This design was run with modified .lib files in place of the original ASAP7 PDK's. Gate delays, capacitances and power were changed (see the excerpt below), so these are not the results of the original ASAP7. The PDK's .lef, .gds and wire RC files are unchanged.

[src/rtl/attn_pkg.sv]
// Shared widths and run-state encoding for the attention PE row logic.
// Accumulators are unsigned fix_20_16; drained results are unsigned fix_8_8.
package attn_pkg;

    localparam int SUM_W  = 36;
    localparam int DATA_W = 16;
    localparam int FRAC_W = 8;

    typedef enum logic [1:0] {
        IDLE    = 2'd0,
        RUN     = 2'd1,
        CAPTURE = 2'd2,
        DRAIN   = 2'd3
    } state_e;

endpackage

[src/rtl/pe_drain_if.sv]
// Result stream from the row drain: valid/ready with a last-column marker.
// The master drives data, valid and last; the slave answers with ready.
interface pe_drain_if;

    logic [attn_pkg::DATA_W-1:0] out_data;
    logic                        out_valid;
    logic                        out_ready;
    logic                        out_last;

    modport master (
        output out_data,
        output out_valid,
        output out_last,
        input  out_ready
    );

    modport slave (
        input  out_data,
        input  out_valid,
        input  out_last,
        output out_ready
    );

endinterface

[src/rtl/sum_to_fix88.sv]
// Combinational fix_20_16 -> fix_8_8 converter: round half up, saturate.
// Also used by the column drain of the full array.
module sum_to_fix88
    import attn_pkg::*;
(
    input  logic [SUM_W-1:0]  sum_i,
    output logic [DATA_W-1:0] fix_o
);

    logic [DATA_W:0] rnd;
    logic            ovf;

    always_comb begin
        rnd = {1'b0, sum_i[FRAC_W+DATA_W-1:FRAC_W]}
            + {{DATA_W{1'b0}}, sum_i[FRAC_W-1]};
        // Integer bits beyond 8, or a carry out of the rounding add
        ovf = (|sum_i[SUM_W-1:FRAC_W+DATA_W]) | rnd[DATA_W];
        fix_o = ovf ? {DATA_W{1'b1}} : rnd[DATA_W-1:0];
    end

endmodule

[src/rtl/pe_drain.sv]
// Run controller for one systolic PE row: drives pe_en for a fixed window,
// snapshots the accumulators, then streams them out one column at a time.
module pe_drain
    import attn_pkg::*;
#(
    parameter int COLS       = 4,
    parameter int ACC_CYCLES = 8
) (
    input  logic                  clk,
    input  logic                  rst_n,
    input  logic                  start,
    input  logic [COLS*SUM_W-1:0] sum_flat,
    output logic                  pe_en,
    output logic                  busy,
    pe_drain_if.master            out
);

    localparam int CNT_W = (ACC_CYCLES > 1) ? $clog2(ACC_CYCLES) : 1;
    localparam int IDX_W = (COLS > 1) ? $clog2(COLS) : 1;
    localparam logic [CNT_W-1:0] CNT_LAST = CNT_W'(ACC_CYCLES - 1);
    localparam logic [IDX_W-1:0] IDX_LAST = IDX_W'(COLS - 1);

    state_e           state_q, state_d;
    logic             pe_en_q, pe_en_d;
    logic [CNT_W-1:0] cnt_q, cnt_d;
    logic [IDX_W-1:0] idx_q, idx_d;
    logic [SUM_W-1:0] shadow_q [COLS];
    logic             capture;
    logic             hs;
    logic [DATA_W-1:0] conv;

    assign hs = out.out_valid && out.out_ready;

    always_comb begin
        state_d = state_q;
        pe_en_d = pe_en_q;
        cnt_d   = cnt_q;
        idx_d   = idx_q;
        capture = 1'b0;
        unique case (state_q)
            IDLE: begin
                if (start) begin
                    state_d = RUN;
                    pe_en_d = 1'b1;
                    cnt_d   = '0;
                end
            end
            RUN: begin
                cnt_d = cnt_q + 1'b1;
                if (cnt_q == CNT_LAST) begin
                    pe_en_d = 1'b0;
                    state_d = CAPTURE;
                end
            end
            // PEs still hold their final sums; they clear on this same edge
            CAPTURE: begin
                capture = 1'b1;
                idx_d   = '0;
                state_d = DRAIN;
            end
            DRAIN: begin
                if (hs) begin
                    if (idx_q == IDX_LAST) begin
                        idx_d   = '0;
                        state_d = IDLE;
                    end else begin
                        idx_d = idx_q + 1'b1;
                    end
                end
            end
            default: state_d = IDLE;
        endcase
    end

    always_ff @(posedge clk or negedge rst_n) begin
        if (!rst_n) begin
            state_q <= IDLE;
            pe_en_q <= 1'b0;
            cnt_q   <= '0;
            idx_q   <= '0;
            for (int c = 0; c < COLS; c++) begin
                shadow_q[c] <= '0;
            end
        end else begin
            state_q <= state_d;
            pe_en_q <= pe_en_d;
            cnt_q   <= cnt_d;
            idx_q   <= idx_d;
            if (capture) begin
                for (int c = 0; c < COLS; c++) begin
                    shadow_q[c] <= sum_flat[c*SUM_W +: SUM_W];
                end
            end
        end
    end

    sum_to_fix88 u_conv (
        .sum_i (shadow_q[idx_q]),
        .fix_o (conv)
    );

    assign pe_en         = pe_en_q;
    assign busy          = (state_q != IDLE);
    assign out.out_valid = (state_q == DRAIN);
    assign out.out_last  = (state_q == DRAIN) && (idx_q == IDX_LAST);
    assign out.out_data  = (state_q == DRAIN) ? conv : '0;

endmodule

[src/flat_wrapper.sv]
// flat-port wrapper written by rule: the top's interface ports become plain ports
module pe_drain_flat import attn_pkg::*;
#(
    parameter int COLS       = 4,
    parameter int ACC_CYCLES = 8
)
  (clk, rst_n, start, sum_flat, pe_en, busy, out_out_data, out_out_valid, out_out_last, out_out_ready);
  pe_drain_if out_i ();
  input  logic clk;
  input  logic rst_n;
  input  logic start;
  input  logic [COLS*SUM_W-1:0] sum_flat;
  output logic pe_en;
  output logic busy;
  output wire logic [$bits(out_i.out_data)-1:0] out_out_data;
  output wire logic [$bits(out_i.out_valid)-1:0] out_out_valid;
  output wire logic [$bits(out_i.out_last)-1:0] out_out_last;
  input wire logic [$bits(out_i.out_ready)-1:0] out_out_ready;
  assign out_out_data = out_i.out_data;
  assign out_out_valid = out_i.out_valid;
  assign out_out_last = out_i.out_last;
  assign out_i.out_ready = out_out_ready;
  pe_drain #(.COLS(COLS), .ACC_CYCLES(ACC_CYCLES)) u_core (.clk(clk), .rst_n(rst_n), .start(start), .sum_flat(sum_flat), .pe_en(pe_en), .busy(busy), .out(out_i));
endmodule
[config.mk]
export PLATFORM = asap7
export DESIGN_NAME = pe_drain_flat
export DESIGN_NICKNAME = d
export VERILOG_FILES = /design/src/rtl/attn_pkg.sv /design/src/rtl/pe_drain_if.sv /design/src/rtl/sum_to_fix88.sv /design/src/rtl/pe_drain.sv /design/src/flat_wrapper.sv
export SDC_FILE = /design/constraint.sdc
export NUM_CORES = 1
export LEC_CHECK = 0
export BC_NLDM_LIB_FILES = /design/modified/asap7sc7p5t_AO_RVT_FF_nldm_211120.lib /design/modified/asap7sc7p5t_INVBUF_RVT_FF_nldm_220122.lib /design/modified/asap7sc7p5t_OA_RVT_FF_nldm_211120.lib /design/modified/asap7sc7p5t_SIMPLE_RVT_FF_nldm_211120.lib /design/modified/asap7sc7p5t_SEQ_RVT_FF_nldm_220123.lib
export BUFFER_PORTS_ARGS = -buffer_cell BUFx4_ASAP7_75t_R
export CORE_MARGIN = 1.2
export CORE_UTILIZATION = 45
export CORNER = BC
export DETAILED_ROUTE_END_ITERATION = 10
export GPL_ROUTABILITY_DRIVEN = 0
export PLACE_DENSITY = 0.7
export SLEW_MARGIN = 20
export SYNTH_ARGS = -nofsm -noshare
export SYNTH_HDL_FRONTEND = slang
export SYNTH_SLANG_ARGS = --single-unit
[constraint.sdc]
# times in ps, capacitances in fF
create_clock -name clk -period 344 [get_ports clk]
set_input_delay 0 -clock clk [delete_from_list [all_inputs] [get_ports clk]]
set_output_delay 0 -clock clk [all_outputs]
set_load 2 [all_outputs]
[asap7_excerpts/config.mk]
# Excerpt of asap7/config.mk
# A value set with ?= is a default, which the design's own settings replace.
export DONT_USE_CELLS          = *x1p*_ASAP7* *xp*_ASAP7*
export DONT_USE_CELLS          += SDF* ICG*
export IO_PLACER_H             ?= M4
export IO_PLACER_V             ?= M5
export PLACE_DENSITY ?= 0.60
export MIN_ROUTING_LAYER       ?= M2
export MIN_CLK_ROUTING_LAYER   ?= M4
export MAX_ROUTING_LAYER       ?= M7
[asap7_excerpts/tech.lef]
# Excerpt of asap7/lef/asap7_tech_1x_201209.lef
LAYER M1
  TYPE ROUTING ;
  DIRECTION VERTICAL ;
  PITCH 0.036 ;
  WIDTH 0.018 ;
END M1
LAYER M2
  TYPE ROUTING ;
  DIRECTION HORIZONTAL ;
  WIDTH 0.018 ;
  PITCH 0.045 0.036 ;
END M2
LAYER M3
  TYPE ROUTING ;
  DIRECTION VERTICAL ;
  PITCH 0.036 ;
  WIDTH 0.018 ;
END M3
LAYER M4
  TYPE ROUTING ;
  DIRECTION HORIZONTAL ;
  PITCH 0.048 ;
  WIDTH 0.024 ;
END M4
LAYER M5
  TYPE ROUTING ;
  DIRECTION VERTICAL ;
  PITCH 0.048 ;
  WIDTH 0.024 ;
END M5
LAYER M6
  TYPE ROUTING ;
  DIRECTION HORIZONTAL ;
  PITCH 0.064 ;
  WIDTH 0.032 ;
END M6
LAYER M7
  TYPE ROUTING ;
  DIRECTION VERTICAL ;
  PITCH 0.064 ;
  WIDTH 0.032 ;
  TYPE ROUTING ;
  DIRECTION VERTICAL ;
END M7
# Excerpt of asap7/lef/asap7sc7p5t_28_R_1x_220121a.lef
SITE asap7sc7p5t
  CLASS CORE ;
  SIZE 0.054 BY 0.270 ;
END asap7sc7p5t
[asap7_excerpts/setRC.tcl]
# Excerpt of asap7/setRC.tcl
# Resistance in kohm and capacitance in fF, per um of wire. Final timing uses extracted values instead.
set_layer_rc -layer M2 -resistance 4.62311E-02 -capacitance 1.84542E-01
set_layer_rc -layer M3 -resistance 3.63251E-02 -capacitance 1.53955E-01
set_layer_rc -layer M4 -resistance 2.03083E-02 -capacitance 1.89434E-01
set_layer_rc -layer M5 -resistance 1.93005E-02 -capacitance 1.71593E-01
set_layer_rc -layer M6 -resistance 1.18619E-02 -capacitance 1.76146E-01
set_layer_rc -layer M7 -resistance 1.25311E-02 -capacitance 1.47030E-01
set_wire_rc -signal -resistance 3.23151E-02 -capacitance 1.73323E-01
set_wire_rc -clock -resistance 5.13971E-02 -capacitance 1.44549E-01
[asap7_excerpts/modified/cells.lib]
/* modified .lib (not the original values) */
/* Excerpt of the modified library that the flow read. Cells: for some kinds of gate, the type with
   the most total area after synthesis of run 1. Some cells of the worst setup path after synthesis
   of run 1 are included. Some of that path's arcs have their delay table, with only the index
   points near the path's slews and loads. The other tables are samples, cut to their first index
   points. Units and nominal conditions, the same in each file, are given once. Everything else is
   left out. */
/* /design/modified/asap7sc7p5t_AO_RVT_FF_nldm_211120.lib (modified) */
library (asap7sc7p5t_AO_RVT_FF_nldm_211120) {
  delay_model : table_lookup;
  capacitive_load_unit (1,ff);
  leakage_power_unit : "1pW";
  time_unit : "1ps";
  voltage_unit : "1V";
  nom_voltage : 0.77;
  lu_table_template (delay_template_7x7_x1) {
    variable_1 : input_net_transition;
    variable_2 : total_output_net_capacitance;
  }
  power_lut_template (power_template_7x7_x1) {
    variable_1 : input_transition_time;
    variable_2 : total_output_net_capacitance;
  }
  cell (AO21x1_ASAP7_75t_R) {
    area : 0.08748;
    leakage_power () {
      value : 63.1516;
    }
    pin (Y) {
      direction : output;
      function : "(A1 * A2) + (B)";
      internal_power () {
        related_pin : "B";
        when : "(!A1 * !A2)";
        rise_power (power_template_7x7_x1) {
          index_1 ("5, 10, 20");
          index_2 ("0.72, 1.44, 2.88");
          values ( \
            "0.0772291, 0.0808623, 0.0840131", \
            "0.0735208, 0.0765105, 0.0797717", \
            "0.0713496, 0.0740596, 0.0775037" \
          );
        }
      }
    }
    pin (A1) {
      direction : input;
      capacitance : 0.539407;
    }
    pin (A2) {
      direction : input;
      capacitance : 0.551731;
    }
    pin (B) {
      direction : input;
      capacitance : 0.551983;
    }
  }
  cell (AO21x2_ASAP7_75t_R) {
    area : 0.10206;
    pin (Y) {
      direction : output;
      function : "(A1 * A2) + (B)";
      timing () {
        related_pin : "A2";
        timing_sense : positive_unate;
        timing_type : combinational;
        cell_rise (delay_template_7x7_x1) {
          index_1 ("5, 10, 20, 40");
          index_2 ("2.88, 5.76");
          values ( \
            "23.7653, 29.6437", \
            "25.7437, 31.6552", \
            "29.2924, 35.1769", \
            "34.4277, 40.4386" \
          );
        }
      }
    }
    pin (A1) {
      direction : input;
      capacitance : 0.539082;
    }
    pin (A2) {
      direction : input;
      capacitance : 0.552935;
    }
    pin (B) {
      direction : input;
      capacitance : 0.553156;
    }
  }
}
/* /design/modified/asap7sc7p5t_INVBUF_RVT_FF_nldm_220122.lib (modified) */
library (asap7sc7p5t_INVBUF_RVT_FF_nldm_211120) {
  lu_table_template (delay_template_7x7_x1) {
    variable_1 : input_net_transition;
    variable_2 : total_output_net_capacitance;
  }
  cell (BUFx2_ASAP7_75t_R) {
    area : 0.0729;
    leakage_power () {
      value : 66.1037;
    }
    pin (Y) {
      direction : output;
      function : "A";
    }
    pin (A) {
      direction : input;
      capacitance : 0.507797;
    }
  }
  cell (BUFx6f_ASAP7_75t_R) {
    area : 0.1458;
    pin (Y) {
      direction : output;
      function : "A";
      timing () {
        related_pin : "A";
        timing_sense : positive_unate;
        timing_type : combinational;
        cell_rise (delay_template_7x7_x1) {
          index_1 ("20, 40");
          index_2 ("2.88, 5.76");
          values ( \
            "16.2078, 18.0201", \
            "19.8894, 21.7525" \
          );
        }
      }
    }
    pin (A) {
      direction : input;
      capacitance : 1.17318;
    }
  }
  cell (INVx1_ASAP7_75t_R) {
    area : 0.04374;
    leakage_power () {
      value : 26.093;
    }
    pin (Y) {
      direction : output;
      function : "!A";
      timing () {
        related_pin : "A";
        timing_sense : negative_unate;
        timing_type : combinational;
        cell_rise (delay_template_7x7_x1) {
          index_1 ("5, 10, 20");
          index_2 ("0.72, 1.44, 2.88");
          values ( \
            "7.56765, 10.4451, 16.0797", \
            "9.72121, 12.8954, 18.5047", \
            "12.7689, 16.9853, 23.6292" \
          );
        }
      }
    }
    pin (A) {
      direction : input;
      capacitance : 0.540136;
    }
  }
}
/* /design/modified/asap7sc7p5t_OA_RVT_FF_nldm_211120.lib (modified) */
library (asap7sc7p5t_OA_RVT_FF_nldm_211120) {
  lu_table_template (delay_template_7x7_x1) {
    variable_1 : input_net_transition;
    variable_2 : total_output_net_capacitance;
  }
  cell (OA21x2_ASAP7_75t_R) {
    area : 0.10206;
    leakage_power () {
      value : 94.7144;
    }
    pin (Y) {
      direction : output;
      function : "(A1 * B) + (A2 * B)";
      timing () {
        related_pin : "A1";
        timing_sense : positive_unate;
        timing_type : combinational;
        cell_rise (delay_template_7x7_x1) {
          index_1 ("5, 10");
          index_2 ("1.44, 2.88, 5.76");
          values ( \
            "20.8297, 24.2, 29.9728", \
            "22.7761, 26.1471, 31.9155" \
          );
        }
      }
    }
    pin (A1) {
      direction : input;
      capacitance : 0.575072;
    }
    pin (A2) {
      direction : input;
      capacitance : 0.603096;
    }
    pin (B) {
      direction : input;
      capacitance : 0.591779;
    }
  }
}
/* /design/modified/asap7sc7p5t_SIMPLE_RVT_FF_nldm_211120.lib (modified) */
library (asap7sc7p5t_SIMPLE_RVT_FF_nldm_250407) {
  lu_table_template (delay_template_7x7) {
    variable_1 : input_net_transition;
    variable_2 : total_output_net_capacitance;
  }
  power_lut_template (power_template_7x7) {
    variable_1 : input_transition_time;
    variable_2 : total_output_net_capacitance;
  }
  cell (AND3x1_ASAP7_75t_R) {
    area : 0.08748;
    cell_leakage_power : 54.1651;
    leakage_power () {
      value : 54.1651;
    }
    pin (Y) {
      direction : output;
      function : "(A * B * C)";
    }
    pin (A) {
      direction : input;
      capacitance : 0.516124;
    }
    pin (B) {
      direction : input;
      capacitance : 0.483833;
    }
    pin (C) {
      direction : input;
      capacitance : 0.509879;
    }
  }
  cell (AND4x1_ASAP7_75t_R) {
    area : 0.10206;
    pin (Y) {
      direction : output;
      function : "(A * B * C * D)";
      timing () {
        related_pin : "B";
        timing_sense : positive_unate;
        timing_type : combinational;
        cell_rise (delay_template_7x7) {
          index_1 ("5, 10, 20");
          index_2 ("0.72, 1.44, 2.88");
          values ( \
            "19.9284, 22.7637, 27.5018", \
            "20.8231, 23.6513, 28.3866", \
            "22.7525, 25.5746, 30.3102" \
          );
        }
      }
    }
    pin (A) {
      direction : input;
      capacitance : 0.519496;
    }
    pin (B) {
      direction : input;
      capacitance : 0.484949;
    }
    pin (C) {
      direction : input;
      capacitance : 0.483568;
    }
    pin (D) {
      direction : input;
      capacitance : 0.497744;
    }
  }
  cell (NAND2x1_ASAP7_75t_R) {
    area : 0.08748;
    cell_leakage_power : 73.0228;
    leakage_power () {
      value : 73.0228;
    }
    pin (Y) {
      direction : output;
      function : "(!A) + (!B)";
      timing () {
        related_pin : "A";
        timing_sense : negative_unate;
        timing_type : combinational;
        cell_rise (delay_template_7x7) {
          index_1 ("5, 10, 20");
          index_2 ("0.72, 1.44");
          values ( \
            "6.51415, 8.19605", \
            "7.89094, 9.58289", \
            "10.3272, 12.3404" \
          );
        }
      }
    }
    pin (A) {
      direction : input;
      capacitance : 1.03582;
    }
    pin (B) {
      direction : input;
      capacitance : 1.03733;
    }
  }
  cell (NOR2x1_ASAP7_75t_R) {
    area : 0.08748;
    cell_leakage_power : 43.5793;
    leakage_power () {
      value : 43.5793;
    }
    pin (Y) {
      direction : output;
      function : "(!A * !B)";
      timing () {
        related_pin : "A";
        timing_sense : negative_unate;
        timing_type : combinational;
        cell_rise (delay_template_7x7) {
          index_1 ("5, 10, 20");
          index_2 ("0.72, 1.44");
          values ( \
            "9.95342, 12.7246", \
            "11.7413, 14.6009", \
            "14.0446, 17.4541" \
          );
        }
      }
      internal_power () {
        related_pin : "B";
        rise_power (power_template_7x7) {
          index_1 ("5, 10, 20");
          index_2 ("0.72, 1.44");
          values ( \
            "0.553638, 0.566433", \
            "0.539413, 0.550023", \
            "0.536899, 0.542283" \
          );
        }
      }
    }
    pin (A) {
      direction : input;
      capacitance : 1.02407;
    }
    pin (B) {
      direction : input;
      capacitance : 1.03794;
    }
  }
  cell (OR3x1_ASAP7_75t_R) {
    area : 0.08748;
    cell_leakage_power : 34.9472;
    leakage_power () {
      value : 34.9472;
    }
    pin (Y) {
      direction : output;
      function : "(A) + (B) + (C)";
      timing () {
        related_pin : "A";
        timing_sense : positive_unate;
        timing_type : combinational;
        cell_rise (delay_template_7x7) {
          index_1 ("5, 10");
          index_2 ("0.72, 1.44");
          values ( \
            "8.68741, 10.4975", \
            "9.91121, 11.7236" \
          );
        }
      }
    }
    pin (A) {
      direction : input;
      capacitance : 0.464123;
    }
    pin (B) {
      direction : input;
      capacitance : 0.435363;
    }
    pin (C) {
      direction : input;
      capacitance : 0.45885;
    }
  }
  cell (TIEHIx1_ASAP7_75t_R) {
    area : 0.04374;
    cell_leakage_power : 0.761064;
    leakage_power () {
      value : 0.761064;
    }
    pin (H) {
      direction : output;
      function : "1";
    }
  }
  cell (XOR2x2_ASAP7_75t_R) {
    area : 0.16038;
    cell_leakage_power : 91.4776;
    leakage_power () {
      value : 91.4776;
    }
    pin (Y) {
      direction : output;
      function : "(A * !B) + (!A * B)";
      timing () {
        related_pin : "A";
        timing_sense : non_unate;
        timing_type : combinational;
        cell_rise (delay_template_7x7) {
          index_1 ("5, 10");
          index_2 ("1.44, 2.88");
          values ( \
            "24.4097, 27.1416", \
            "25.9603, 28.6965" \
          );
        }
      }
    }
    pin (A) {
      direction : input;
      capacitance : 0.756828;
    }
    pin (B) {
      direction : input;
      capacitance : 0.822122;
    }
  }
}
/* /design/modified/asap7sc7p5t_SEQ_RVT_FF_nldm_220123.lib (modified) */
library (asap7sc7p5t_SEQ_RVT_FF_nldm_220123) {
  lu_table_template (delay_template_7x7) {
    variable_1 : input_net_transition;
    variable_2 : total_output_net_capacitance;
  }
  power_lut_template (passive_power_template_7x1) {
    variable_1 : input_transition_time;
  }
  cell (DFFASRHQNx1_ASAP7_75t_R) {
    area : 0.37908;
    leakage_power () {
      value : 131.563;
    }
    pin (QN) {
      direction : output;
      function : "IQN";
      timing () {
        related_pin : "CLK";
        timing_sense : non_unate;
        timing_type : rising_edge;
        cell_fall (delay_template_7x7) {
          index_1 ("5, 10");
          index_2 ("2.88, 5.76, 11.52");
          values ( \
            "61.2511, 73.8708, 94.2227", \
            "63.2658, 75.8816, 96.2327" \
          );
        }
      }
    }
    pin (CLK) {
      direction : input;
      capacitance : 0.52831;
      internal_power () {
        when : "(!D * !RESETN * !SETN * !QN)";
        rise_power (passive_power_template_7x1) {
          index_1 ("5, 10");
          values ( \
            "0.24084, 0.237355" \
          );
        }
      }
    }
    pin (D) {
      direction : input;
      capacitance : 0.6546;
    }
    pin (RESETN) {
      direction : input;
      capacitance : 0.843054;
    }
    pin (SETN) {
      direction : input;
      capacitance : 1.22268;
    }
    ff (IQN,IQNN) {
      clear : "!SETN";
      clocked_on : "CLK";
      next_state : "!D";
      preset : "!RESETN";
    }
  }
}
Results with the modified .lib:
# After elaboration in Yosys (flattened, before gate mapping)
# Index checks and enable logic that the tools add are counted.
# word_totals
input_bits,148
register_bits,152
elab_cells,53
out_inout_bits,20
# op_classes
n_lt_le_gt_ge,1
reduce_logical,11
mux,19
bitwise,2
n_eq_ne,9
addsub,3
# ops
operator,n
$bmux 36 s2,1
$mux 36,2
$mux 16,2
$add 16x1->17,1
$mux 2,6
$reduce_or 12->1,1
$pmux 2 s4,1
$eq 2x2->1 const B,3
$ne 2x2->1 const B,3
$pmux 3 s2,1
$reduce_bool 2->1,3
$pmux 2 s2,1
$reduce_and 2->1,2
$reduce_and 4->1,1
$add 3x1->3 const B,1
$eq 3x3->1 const B,1
$ge 3x3->1 const B,1
$mux 1,3
$mux 3,1
$not 2->3,1
$reduce_and 3->1,1
$add 2x1->2 const B,1
$eq 2x1->1 const B,1
$logic_and 1x1->1,2
4 further kinds,4

# Logic depth before layout (Yosys ltp)
# Gate-level depths: netlist of run 1.
# depth
word_depth,8
ltp_mapped,10

# By module
# Synthesis of run 1 repeated with hierarchy kept, for this count alone.
# unflattened
cells_unflattened,869
area_unflattened_um2,119.498
# modules_own_cells
module,area_each_um2,instances,cells_per_inst
pe_drain,113.272,1,812
sum_to_fix88,6.226,1,57

# Least setup slack after synthesis of run 1
# Ideal clock, no wire load.
# synth_path
kind,flip-flop to output port
startpoint,register u_core.idx_q[0]
endpoint,output port out_out_data[10]
slack_ps,62.6
t_required_ps,344.0
stages_incl_launch_ff,11
arrival_ps,281.4
cell_sequence,DFFASRHQNx1 > BUFx12f > BUFx12f > AND2x2 > AO211x2 > AOI22x1 > AND2x2 > AND4x1 > AO21x2 > BUFx6f > OA21x2
# synth_between
elab_chain_len,8
word_cells_on_any_way,9
# synth_rtl
element,line_no,rtl
start: declaration,pe_drain.sv:26,"logic [IDX_W-1:0] idx_q, idx_d;"
start signal: assignment,pe_drain.sv:88,idx_q <= idx_d;
$not 2->3 (implied by the code) *,pe_drain.sv:98,".sum_i (shadow_q[idx_q]),"
$bmux 36 s2 *,pe_drain.sv:98,
$mux 36 (implied by the code) * (2 in series),pe_drain.sv:98,
$add 16x1->17 / $reduce_or 12->1 (equally long branches),"sum_to_fix88.sv:15, sum_to_fix88.sv:17",
$or 1x1->1,sum_to_fix88.sv:17,ovf = (|sum_i[SUM_W-1:FRAC_W+DATA_W]) | rnd[DATA_W];
$mux 16 *,sum_to_fix88.sv:18,fix_o = ovf ? {DATA_W{1'b1}} : rnd[DATA_W-1:0];
$mux 16 *,pe_drain.sv:106,assign out.out_data = (state_q == DRAIN) ? conv : '0;
end: declaration,flat_wrapper.sv:15,output wire logic [$bits(out_i.out_data)-1:0] out_out_data;
# Mark *: on every way between the ends. The rest lies on a longest branch, timed or not. The select of a mux whose other input is x is not followed.

# Worst setup path after layout of run 1
# layout_path
startpoint,register u_core.idx_q[0]
endpoint,output port out_out_data[0]
# Same word-level chain as after synthesis.

# The excerpt's cells in the synthesized netlist of run 1
# synth_cells_by_type
cell_type,n,area_um2
DFFASRHQNx1,124,47.006
AO21x1,130,11.372
NOR2x1,97,8.486
AND3x1,37,3.237
NAND2x1,33,2.887
OA21x2,28,2.858
BUFx2,34,2.479
AND4x1,20,2.041
INVx1,36,1.575
XOR2x2,8,1.283
BUFx6f,4,0.583
OR3x1,5,0.437
AO21x2,3,0.306
TIEHIx1,1,0.044
other types (19),68,8.661
total,628,93.254

# Worst setup path after synthesis of run 1, arc by arc
# Ideal clock, no wire load.
# synth_path_start
kind,flip-flop to output port
launch_clk_at_ps,0.0
# synth_arcs
cell_type,arc,edge_in_out,in_slew_ps,fanout,load_fF,cell_delay_ps
DFFASRHQNx1,CLK->QN,rise->fall,0.0,5,5.72,71.7
BUFx12f,A->Y,fall->fall,52.8,10,11.58,26.6
BUFx12f,A->Y,fall->fall,11.6,10,5.50,15.1
AND2x2,B->Y,fall->fall,6.8,1,0.79,13.2
AO211x2,B->Y,fall->fall,6.1,2,2.03,24.6
AOI22x1,A1->Y,fall->rise,12.8,2,0.94,16.0
AND2x2,B->Y,rise->rise,19.9,6,2.91,20.8
AND4x1,B->Y,rise->rise,12.7,2,1.00,22.4
AO21x2,A2->Y,rise->rise,11.9,6,4.01,28.7
BUFx6f,A->Y,rise->rise,21.5,10,5.67,18.3
OA21x2,A1->Y,rise->rise,10.0,1,2.00,24.1
# synth_path_end
arrival_ps,281.4
t_required_ps,344.0
slack_ps,62.6

Results with the modified .lib:
==> summary.md, run 1 <==
| Metric | Value |
|---|---|
| Status | `finished with violations` |
| Failing checks | `negative setup slack` |
| DRT antenna net count | `0` |
| Endpoint class of the critical path | `output pin` |
| Post-synthesis instance area | `93.3 um^2` |
| Register bit total from synthesis | `124` |
| Fin util | `77.5%` |
| DRC | `0` |
| Iter 0 DRT Violations | `228` |
| Total track usage | `10.3%` |
| Crit path kind | `reg2out` |
| Nets | `1499` |
| Crit path DAT | `367 ps` |
| Placed Area | `114 um^2` |
| Critical path startpoint category | `register` |
| TritonCTS buffer count | `17` |
| Yosys cell types | `33` |
| Routed wl M4 | `327 um` |
| H-tree Lvls | `4` |
| Root Buffer | `BUFx4` |
| Worst-path fanout max | `8` |
| Setup WS post-layout | `-23.0 ps` |
| Largest net degree at the start of global routing | `124` |
| Die area | `282 um^2` |
| WL per Instance | `1.91 um` |
| Worst-path cell chain | `BUFx3, BUFx3, BUFx16f, NAND2x2, OA211x2, OA222x2, AND2x4, AND4x1, AO21x2, OA21x2, BUFx6f` |
| Antenna cell count | `0` |
| Max Cap Viol | `0` |
| Worst Tran Pin Value | `150 ps` |
| Commonest non-fill, non-tap cell in the layout | `BUFx2` |
| Syn Inst Count | `628` |
| Syn Area/Cell | `0.148 um^2` |
| Final setup viols | `15` |
| Final worst-path cycle share | `107%` |
| Layout cell share with drive strength beyond 1 | `54.7%` |
| Max Slew Vio Count | `0` |
| Core area | `201 um^2` |
| First-pass iteration count of the detailed router | `4` |
| Num Clock Sinks | `124` |
| Dpl hpwl | `1490 um` |
| Global-route wire length before repair | `3760 um` |
| Wire length on M2 | `910 um` |
| # placed instances | `961` |
| Crit-path slowest cell | `DFFASRHQNx1` |
| Power Total | `3.59 mW` |
| Hold Fails Final Rpt | `0` |
| Vias/cell | `6.30` |
| Max clock buf depth | `2` |
| Register area share after synthesis | `50.4%` |
| RSZ-0062 raised after global routing | `yes` |
| WL M3 | `1470 um` |
| Rows | `52` |
| Die X | `16.8 um` |
| Largest stage delay, worst path | `50 ps` |
| Leakage power | `64.2 nW` |
| Post-route cell area | `156 um^2` |
| Most frequent cells in the layout | `BUFx2 (449), AO21x1 (128), BUFx4 (125), DFFASRHQNx1 (124), TIEHIx1 (124)` |
| Clk pin slew, worst setup/hold paths | `12 ps` |
| Rel. slew slack | `53.1%` |
| Worst-Skew Late Latency | `61 ps` |
| Fmax | `2.72 GHz` |
| Synthesis-to-layout area growth | `67.0%` |
| Vias in the first global route | `7584` |
| TritonCTS clock tree | `done` |
| Top-Level Pins | `168` |
| DR vias | `9252` |
| Tmin final | `367 ps` |
| Non-Filler Instances | `1468` |
| Most common cell on crit path | `BUFx3` |
| Power Dens Cells | `23100 nW/um^2` |
| # port buffers | `139` |
| Overflow after GRT | `0` |
| Initial Util | `46.4%` |
| Final WL | `2800 um` |
| Min-Delay Path Class | `in2reg` |
| Critical path data required time | `344 ps` |
| DIE HEIGHT | `16.8 um` |
| Yosys Warn Count | `1` |
| Clock skew | `2.72 ps` |
| Maximum vdd ir drop | `8.82 mV` |
logic make-up (layout without fill, tap and decap cells):
group                     after synthesis  after routing  synth area share, %
buffers and inverters                  82            694                 6.08
and+or+nand+nor                       208            208                 19.9
other                                   1            124               0.0469
AOI/OAI and AO/OA                     199            200                 21.2
DFF                                   124            124                 50.4
xor gates and xnor gates               14             14                 2.41
power breakdown:
group | total (mW) | switching [mW] | internal [mW]
Combinational | 2.20 | 0.993 | 1.21
Clock | 0.515 | 0.238 | 0.277
Sequential | 0.878 | 0.187 | 0.691
flip-flops by register name (all words and copies together) (netlist names):
register,count
u_core.cnt_q,3
u_core.idx_q,2
u_core.pe_en,1
u_core.shadow_q,116
u_core.state_q,2
final timing paths:
path	start	to	slack, ps	cells past startpoint
max	u_core.idx_q[0]	out_out_data[0]	-23	11
min	sum_flat[49]	u_core.shadow_q[85]	0.7	5
max reg2reg	u_core.state_q[1]	u_core.shadow_q[26]	54	6
min reg2reg	u_core.cnt_q[2]	u_core.cnt_q[2]	58	1
max in group asynchronous	rst_n	u_core.shadow_q[28]	255	8
min in group asynchronous	rst_n	u_core.cnt_q[1]	2	7
repair_timing:
action | CTS | global route
hold buffers | 203 | 245
gates resized for setup | 43 | 4
hold endpoints to repair | 248 | 176
pin swaps | 23 | 22
cloned | 6 | 2
setup buffers | 8 | 10
endpoints found under the setup margin | 16 | 16
critical path, delay by kind of cell, from the launching register on:
family,cells,cell delay [ps]
flip-flops,1,50
AO/OA/AOI/OAI,4,129
buffers and inverters,4,73
AND/OR/NAND/NOR,3,47
through the flow:
step / TNS, ps / setup slack [ps] / hold WS, ps
6_report: -299 / -23.0 / 0.723
5_1_grt: -399 / -29.6 / -1.60
4_1_cts: -315 / -23.5 / -49.2
3_5_place_dp: 0 / 15.9 / -7.53
3_3_place_gp: 0 / 22.5 / -7.52
2_1_floorplan: 0 / 62.6 / -22.1
cell usage after synthesis:
library cell,instances,area (um^2)
OR3x1,5,0.437
OA21x2,28,2.86
XOR2x2,8,1.28
NOR2x1,97,8.49
AO21x1,130,11.4
BUFx12f,2,0.525
BUFx2,34,2.48
AOI21x1,1,0.117
AND5x1,1,0.117
AO221x1,1,0.146
AO211x2,4,0.933
NAND2x1,33,2.89
OAI22x1,3,0.437
OR4x1,1,0.102
DFFASRHQNx1,124,47.0
OR5x1,1,0.117
INVx2,1,0.0583
AND3x1,37,3.24
BUFx6f,4,0.583
AND4x1,20,2.04
OA222x2,2,0.350
TIEHIx1,1,0.0437
INVx1,36,1.57
BUFx3,3,0.262
OA211x2,21,2.45
AOI22x1,2,0.292
XNOR2x2,6,0.962
AND2x2,10,0.875
OAI21x1,4,0.467
INVx3,1,0.0729
OR2x2,3,0.262
AO21x2,3,0.306
BUFx4f,1,0.117
cell type report:
type / instances / area [um^2]
Tap cell: 104 / 3.03
Timing Repair Buffer: 624 / 52.8
Sequential cell: 124 / 47.0
Inverter: 38 / 1.78
Tie cell: 124 / 5.42
Fill cell: 836 / 45.2
Multi-Input combinational cell: 422 / 41.0
Clock inverter: 15 / 1.41
Clock buffer: 17 / 3.37
per-layer routing:
layer	part of all wire, %	GRT usage (%)	vias up
M1	-	-	3463
M2	33	22.8	4911
M3	52	21.2	774
M4	12	3.28	102
M5	3.4	3.12	2
M6	0.036	0	0
M7	0	0	-
(Power assumes the default switching activity.)
==> inputs of run 2 (changes only) <==
- ABC_AREA: not set -> 1
- PLACE_DENSITY: 0.7 -> 0.69
Results with the modified .lib:
==> summary.md, run 2 <==
| Metric | Value |
|---|---|
| Dominant cells by area after synthesis | `DFFASRHQNx1 (47%), NOR2x1 (11%), NAND2x1 (11%) (was DFFASRHQNx1 (50%), AO21x1 (12%), NOR2x1 (9.1%))` |
| WL per Instance | `1.71 um (was 1.91 um)` |
| Num Clock Sinks | `124 (unchanged)` |
| Overflow after GRT | `0 (unchanged)` |
| TritonCTS clock tree | `done (unchanged)` |
| Most area-hungry cell type in the Yosys netlist | `DFFASRHQNx1 (unchanged)` |
| Iter 0 DRT Violations | `245 (was 228)` |
| Die X | `17.3 um (was 16.8 um)` |
| Sequential power share | `25.2% (was 24.5%)` |
| Hold Fails Final Rpt | `3 (was 0)` |
| Initial Util | `46.1% (was 46.4%)` |
| Leakage power | `67.2 nW (was 64.2 nW)` |
| Crit path kind | `reg2out (unchanged)` |
| Worst Tran Pin Value | `182 ps (was 150 ps)` |
| Final worst-path cycle share | `95.7% (was 107%)` |
| Critical path data required time | `344 ps (about the same)` |
| Largest register by flop count | `u_core.shadow_q (unchanged)` |
| Nets | `1561 (was 1499)` |
| Clock skew | `4.32 ps (was 2.72 ps)` |
| Post-route cell area | `162 um^2 (was 156 um^2)` |
| Root Buffer | `BUFx4 (unchanged)` |
| Dpl hpwl | `1450 um (was 1490 um)` |
| Status | `finished with violations (unchanged)` |
| Synth top area share | `47.1% (was 50.4%)` |
| Top_reg_cell synth | `DFFASRHQNx1 (unchanged)` |
| Vias in the first global route | `7322 (was 7584)` |
| Rows | `54 (was 52)` |
| Fmax | `3.04 GHz (was 2.72 GHz)` |
| Layout cell share with drive strength beyond 1 | `49.4% (was 54.7%)` |
| Internal power | `1.99 mW (was 2.17 mW)` |
| Tmin final | `329 ps (was 367 ps)` |
| Total track usage | `8.93% (was 10.3%)` |
| Synthesis-to-layout area growth | `62.1% (was 67.0%)` |
| Sw Pwr | `1.65 mW (was 1.42 mW)` |
| DR vias | `8884 (was 9252)` |
| Most common cell in the synthesized netlist | `NOR2x1 (was AO21x1)` |
| Yosys cell types | `33 (unchanged)` |
| Max reg flops | `116 (unchanged)` |
| Vias/cell | `5.79 (was 6.30)` |
| TritonCTS buffer count | `17 (unchanged)` |
| Switch share | `45.4% (was 39.5%)` |
| Max clock buf depth | `2 (unchanged)` |
| First-pass iteration count of the detailed router | `4 (unchanged)` |
| Failing checks | `negative hold slack (was negative setup slack)` |
| Clk pin slew, worst setup/hold paths | `13 ps (was 12 ps)` |
| Final setup viols | `0 (was 15)` |
| Antenna cell count | `0 (unchanged)` |
| # placed instances | `1025 (was 961)` |
| Top-Level Pins | `168 (unchanged)` |
| Syn Area/Cell | `0.146 um^2 (was 0.148 um^2)` |
| Final Hold Slack | `-2.32 ps (was 0.723 ps)` |
| Critical path startpoint category | `register (unchanged)` |
| Top flop regs | `u_core.shadow_q x116, u_core.cnt_q x3 (unchanged)` |
| Yosys Warn Count | `1 (unchanged)` |
| Final WL | `2630 um (was 2800 um)` |
| Global-route wire length before repair | `3490 um (was 3760 um)` |
| Placed Area | `120 um^2 (was 114 um^2)` |
| Max Slew Vio Count | `0 (unchanged)` |
| Max Cap Viol | `0 (unchanged)` |
| Rel. slew slack | `43.0% (was 53.1%)` |
| Comb pwr share | `59.6% (was 61.2%)` |
| Power Dens Cells | `22500 nW/um^2 (was 23100 nW/um^2)` |
| Min-Delay Path Class | `in2reg (unchanged)` |
| # port buffers | `139 (unchanged)` |
| Largest net degree at the start of global routing | `76 (was 124)` |
| Non-Filler Instances | `1534 (was 1468)` |
| Register area share after synthesis | `47.1% (was 50.4%)` |
| Endpoint class of the critical path | `output pin (unchanged)` |
| Most frequent cells in the layout | `BUFx2 (467), BUFx4 (140), NOR2x1 (125) (was BUFx2 (449), AO21x1 (128), BUFx4 (125), DFFASRHQNx1 (124), TIEHIx1 (124))` |
| Ys async rst share | `100% (unchanged)` |
| Clock power share | `15.2% (was 14.3%)` |
| Core area | `217 um^2 (was 201 um^2)` |
| Top cells by count, synth | `NOR2x1 (125), DFFASRHQNx1 (124), NAND2x1 (124) (was AO21x1 (130), DFFASRHQNx1 (124), NOR2x1 (97))` |
| Worst-Skew Late Latency | `63 ps (was 61 ps)` |
| Power Total | `3.64 mW (was 3.59 mW)` |
| Worst-path fanout max | `15 (was 8)` |
| Die area | `299 um^2 (was 282 um^2)` |
| H-tree Lvls | `4 (unchanged)` |
| Setup tns final | `0 ps (was -299 ps)` |
| Commonest non-fill, non-tap cell in the layout | `BUFx2 (unchanged)` |
| DRT antenna net count | `0 (unchanged)` |
| Crit path DAT | `329 ps (was 367 ps)` |
| Fill count | `993 (was 836)` |
| Syn Inst Count | `685 (was 628)` |
| Register bit total from synthesis | `124 (unchanged)` |
| DIE HEIGHT | `17.3 um (was 16.8 um)` |
| Maximum vdd ir drop | `7.60 mV (was 8.82 mV)` |
| DRC | `0 (unchanged)` |
| Post-synthesis instance area | `99.9 um^2 (was 93.3 um^2)` |
## run 2: layout make-up
| cell class | count | area (um^2) | share of cell area (%) |
|---|---|---|---|
| Timing Repair Buffer | 628 | 51.1 | 31.5 |
| Multi-Input combinational cell | 489 | 47.5 | 29.3 |
| Sequential cell | 124 | 47.0 | 29.0 |
| Tie cell | 124 | 5.42 | 3.35 |
| Clock buffer | 17 | 3.37 | 2.08 |
| Tap cell | 108 | 3.15 | 1.94 |
| Clock inverter | 15 | 3.02 | 1.86 |
| Inverter | 29 | 1.47 | 0.909 |
## run 2: path summary, 6_finish.rpt
kind	startpoint	endpoint	slack, ps	depth (start not counted)
max in group asynchronous	rst_n	u_core.idx_q[1]	274	6
setup / recovery	u_core.idx_q[0]	out_out_data[0]	15	13
setup reg to reg	u_core.state_q[1]	u_core.shadow_q[125]	59	6
hold / removal	sum_flat[127]	u_core.shadow_q[19]	-2	5
hold reg to reg	u_core.cnt_q[1]	u_core.cnt_q[1]	68	2
min in group asynchronous	rst_n	u_core.shadow_q[26]	1	6
## run 2: what timing repair did
item | CTS | global route
setup endpoints to repair | 16 | 15
pin swaps | 0 | 1
hold buffers | 212 | 256
setup buffers | 1 | 8
hold endpoints to repair | 197 | 120
## run 2: power groups by stage
| stage | Sequential (mW) | Clock [mW] | Combinational, mW |
|---|---|---|---|
| after floorplan | 0.888 | 0 | 1.44 |
| after global placement | 0.917 | 0 | 1.64 |
| after detailed placement | 0.916 | 0 | 1.66 |
| after CTS | 0.909 | 0.559 | 1.91 |
| after global routing | 0.931 | 0.577 | 2.28 |
| final | 0.916 | 0.554 | 2.17 |
## run 2: critical path, stage by stage, from the launching register on
cell and delay, ps:
DFFASRHQNx1 51, BUFx3 21, INVx8 16, BUFx12f 21
NAND2x1 9, NAND3x1 7, NAND2x1 12, NAND2x1 10
OR3x2 28, INVx3 12, NAND3x1 7, AND2x4 23
AOI21x1 15, BUFx4 24
## run 2: per-stage QoR
stage | worst slack (ps) | utilization, %
3_5_place_dp | 45.3 | 55.5
3_3_place_gp | 47.2 | 55.5
5_1_grt | -0.627 | 74.8
4_1_cts | 7.23 | 65.7
6_report | 14.9 | 74.8
2_1_floorplan | 108 | -
## run 2: logic make-up after synthesis
kind of cell | after synthesis | synth area share [%]
and+or+nand+nor | 331 | 32.2
xor gates and xnor gates | 8 | 1.28
AOI/OAI and AO/OA | 150 | 14.0
other | 1 | 0.0438
buffers and inverters | 71 | 5.43
DFF | 124 | 47.1
## run 2: layer usage
| layer | GRT usage (%) | vias to the layer above | wire, um |
|---|---|---|---|
| M1 | - | 3543 | - |
| M2 | 20.5 | 4701 | 905 |
| M3 | 17.3 | 533 | 1390 |
| M4 | 2.78 | 107 | 211 |
| M5 | 3.33 | 0 | 119 |
| M6 | 0 | 0 | 0 |
| M7 | 0 | - | 0 |
==> inputs of run 3 (changes only) <==
- ABC_AREA: 1 -> not set
- PLACE_DENSITY: 0.69 -> 0.7
- TNS_END_PERCENT: not set -> 5
Results with the modified .lib:
==> summary.md, run 3 (same netlist as run 1, synthesis figures left out) <==
| Metric | Value |
|---|---|
| Root Buffer | `BUFx4 (unchanged)` |
| Worst-Skew Late Latency | `61 ps (was 63 ps)` |
| Final WL | `2810 um (was 2630 um)` |
| DR vias | `9153 (was 8884)` |
| Rows | `52 (was 54)` |
| Top-Level Pins | `168 (unchanged)` |
| Max Cap Viol | `0 (unchanged)` |
| Global-route wire length before repair | `3760 um (was 3490 um)` |
| Iter 0 DRT Violations | `254 (was 245)` |
| First-pass iteration count of the detailed router | `4 (unchanged)` |
| Power Dens Cells | `23000 nW/um^2 (was 22500 nW/um^2)` |
| Nets | `1498 (was 1561)` |
| DIE HEIGHT | `16.8 um (was 17.3 um)` |
| Die X | `16.8 um (was 17.3 um)` |
| Largest stage delay, worst path | `50 ps (was 51 ps)` |
| Hold Fails Final Rpt | `0 (was 3)` |
| Dpl hpwl | `1490 um (was 1450 um)` |
| Max Slew Vio Count | `0 (unchanged)` |
| Max clock buf depth | `2 (unchanged)` |
| Status | `finished with violations (unchanged)` |
| Synthesis-to-layout area growth | `66.9% (was 62.1%)` |
| Clk pin slew, worst setup/hold paths | `12 ps (was 13 ps)` |
| Antenna cell count | `0 (unchanged)` |
| Placed Area | `114 um^2 (was 120 um^2)` |
| Layout cell share with drive strength beyond 1 | `54.7% (was 49.4%)` |
| RSZ-0062 raised after global routing | `yes` |
| Crit path DAT | `365 ps (was 329 ps)` |
| Non-Filler Instances | `1467 (was 1534)` |
| Worst-path cell chain | `BUFx3, BUFx3, BUFx16f, NAND2x2, OA211x2, OA222x2, AND2x4, AND4x1, AO21x2, OA21x2, BUFx6f (was BUFx3, INVx8, BUFx12f, NAND2x1, NAND3x1, NAND2x1, NAND2x1, OR3x2, INVx3, NAND3x1, AND2x4, AOI21x1, BUFx4)` |
| WL per Instance | `1.91 um (was 1.71 um)` |
| Num Clock Sinks | `124 (unchanged)` |
| Min-Delay Path Class | `in2reg (unchanged)` |
| TritonCTS buffer count | `17 (unchanged)` |
| Commonest non-fill, non-tap cell in the layout | `BUFx2 (unchanged)` |
| DRT antenna net count | `0 (unchanged)` |
| Core area | `201 um^2 (was 217 um^2)` |
| Crit path kind | `reg2out (unchanged)` |
| Maximum vdd ir drop | `8.86 mV (was 7.60 mV)` |
| Top flop regs | `u_core.shadow_q x116, u_core.cnt_q x3 (unchanged)` |
| Rel. slew slack | `50.6% (was 43.0%)` |
| Most common cell on crit path | `BUFx3 (was NAND2x1)` |
| Critical path startpoint category | `register (unchanged)` |
| Crit-path slowest cell | `DFFASRHQNx1 (unchanged)` |
| H-tree Lvls | `4 (unchanged)` |
| Setup WS post-layout | `-21.2 ps (was 14.9 ps)` |
| Largest register by flop count | `u_core.shadow_q (unchanged)` |
| Tmin final | `365 ps (was 329 ps)` |
| Initial Util | `46.4% (was 46.1%)` |
| Final setup viols | `15 (was 0)` |
| Endpoint class of the critical path | `output pin (unchanged)` |
| Post-route cell area | `156 um^2 (was 162 um^2)` |
| Clock skew | `2.70 ps (was 4.32 ps)` |
| # placed instances | `961 (was 1025)` |
| Critical path data required time | `344 ps (about the same)` |
| Final worst-path cycle share | `106% (was 95.7%)` |
| # port buffers | `139 (unchanged)` |
| DRC | `0 (unchanged)` |
| Worst-path fanout max | `8 (was 15)` |
| Die area | `282 um^2 (was 299 um^2)` |
| Most frequent cells in the layout | `BUFx2 (449), AO21x1 (128), BUFx4 (125), DFFASRHQNx1 (124), TIEHIx1 (124) (was BUFx2 (467), BUFx4 (140), NOR2x1 (125))` |
| Leakage power | `64.1 nW (was 67.2 nW)` |
| Largest net degree at the start of global routing | `124 (was 76)` |
| Setup tns final | `-282 ps (was 0 ps)` |
| Vias in the first global route | `7584 (was 7322)` |
| Max reg flops | `116 (unchanged)` |
| TritonCTS clock tree | `done (unchanged)` |
| Total track usage | `10.3% (was 8.93%)` |
| Failing checks | `negative setup slack (was negative hold slack)` |
| Vias/cell | `6.24 (was 5.79)` |
| Overflow after GRT | `0 (unchanged)` |
| Worst Tran Pin Value | `158 ps (was 182 ps)` |
| Fmax | `2.74 GHz (was 3.04 GHz)` |
[run 3: worst paths after layout]
path	from	end	slack (ps)	cells past startpoint
worst max-delay path	u_core.idx_q[0]	out_out_data[7]	-21	11
worst min-delay path	sum_flat[49]	u_core.shadow_q[85]	0.6	5
worst max register to register	u_core.state_q[1]	u_core.shadow_q[26]	53	6
worst min register to register	u_core.cnt_q[2]	u_core.cnt_q[2]	58	1
max in group asynchronous	rst_n	u_core.shadow_q[28]	254	8
min in group asynchronous	rst_n	u_core.cnt_q[1]	2	7
[run 3: repair_timing]
item                                   CTS  global route
endpoints found under the hold margin  248           176
pin swaps                               23            22
setup buffers                            8             9
setup endpoints to repair               16            16
gates resized for setup                 43             4
gates cloned                             6             2
hold buffers                           203           245
[run 3: layer usage]
layer / global-route usage (%) / routed length [um]
M4: 3.28 / 304
M3: 21.2 / 1470
M6: 0 / 0
M7: 0 / 0
M5: 3.12 / 99
M2: 22.8 / 933
[run 3: per-stage QoR]
stage | util (%) | total power, mW | hold slack [ps] | setup WS [ps]
floorplan | - | 2.12 | -22.1 | 62.6
global placement | 56.5 | 2.39 | -7.52 | 22.5
detailed placement | 56.5 | 2.42 | -7.53 | 15.9
CTS | 67.7 | 3.33 | -49.2 | -23.5
global route | 77.5 | 3.71 | -1.91 | -30.0
finish | 77.5 | 3.59 | 0.588 | -21.2
[run 3: cell type report]
type | instances | area [um^2]
Tap cell | 104 | 3.03
Clock buffer | 17 | 3.37
Sequential cell | 124 | 47.0
Multi-Input combinational cell | 422 | 41.0
Inverter | 38 | 1.78
Fill cell | 836 | 45.3
Timing Repair Buffer | 623 | 52.7
Tie cell | 124 | 5.42
Clock inverter | 15 | 1.41
[run 3: worst max-delay path, delay by kind of cell, from the launching register on]
family | cells | cell delay [ps]
and+or+nand+nor | 3 | 47
DFF | 1 | 50
buffers and inverters | 4 | 73
AOI/OAI and AO/OA | 4 | 128
[run 3: power by group]
part	switching, mW	internal, mW
combinational	0.993	1.20
clock	0.238	0.277
sequential	0.187	0.691
total	1.42	2.17
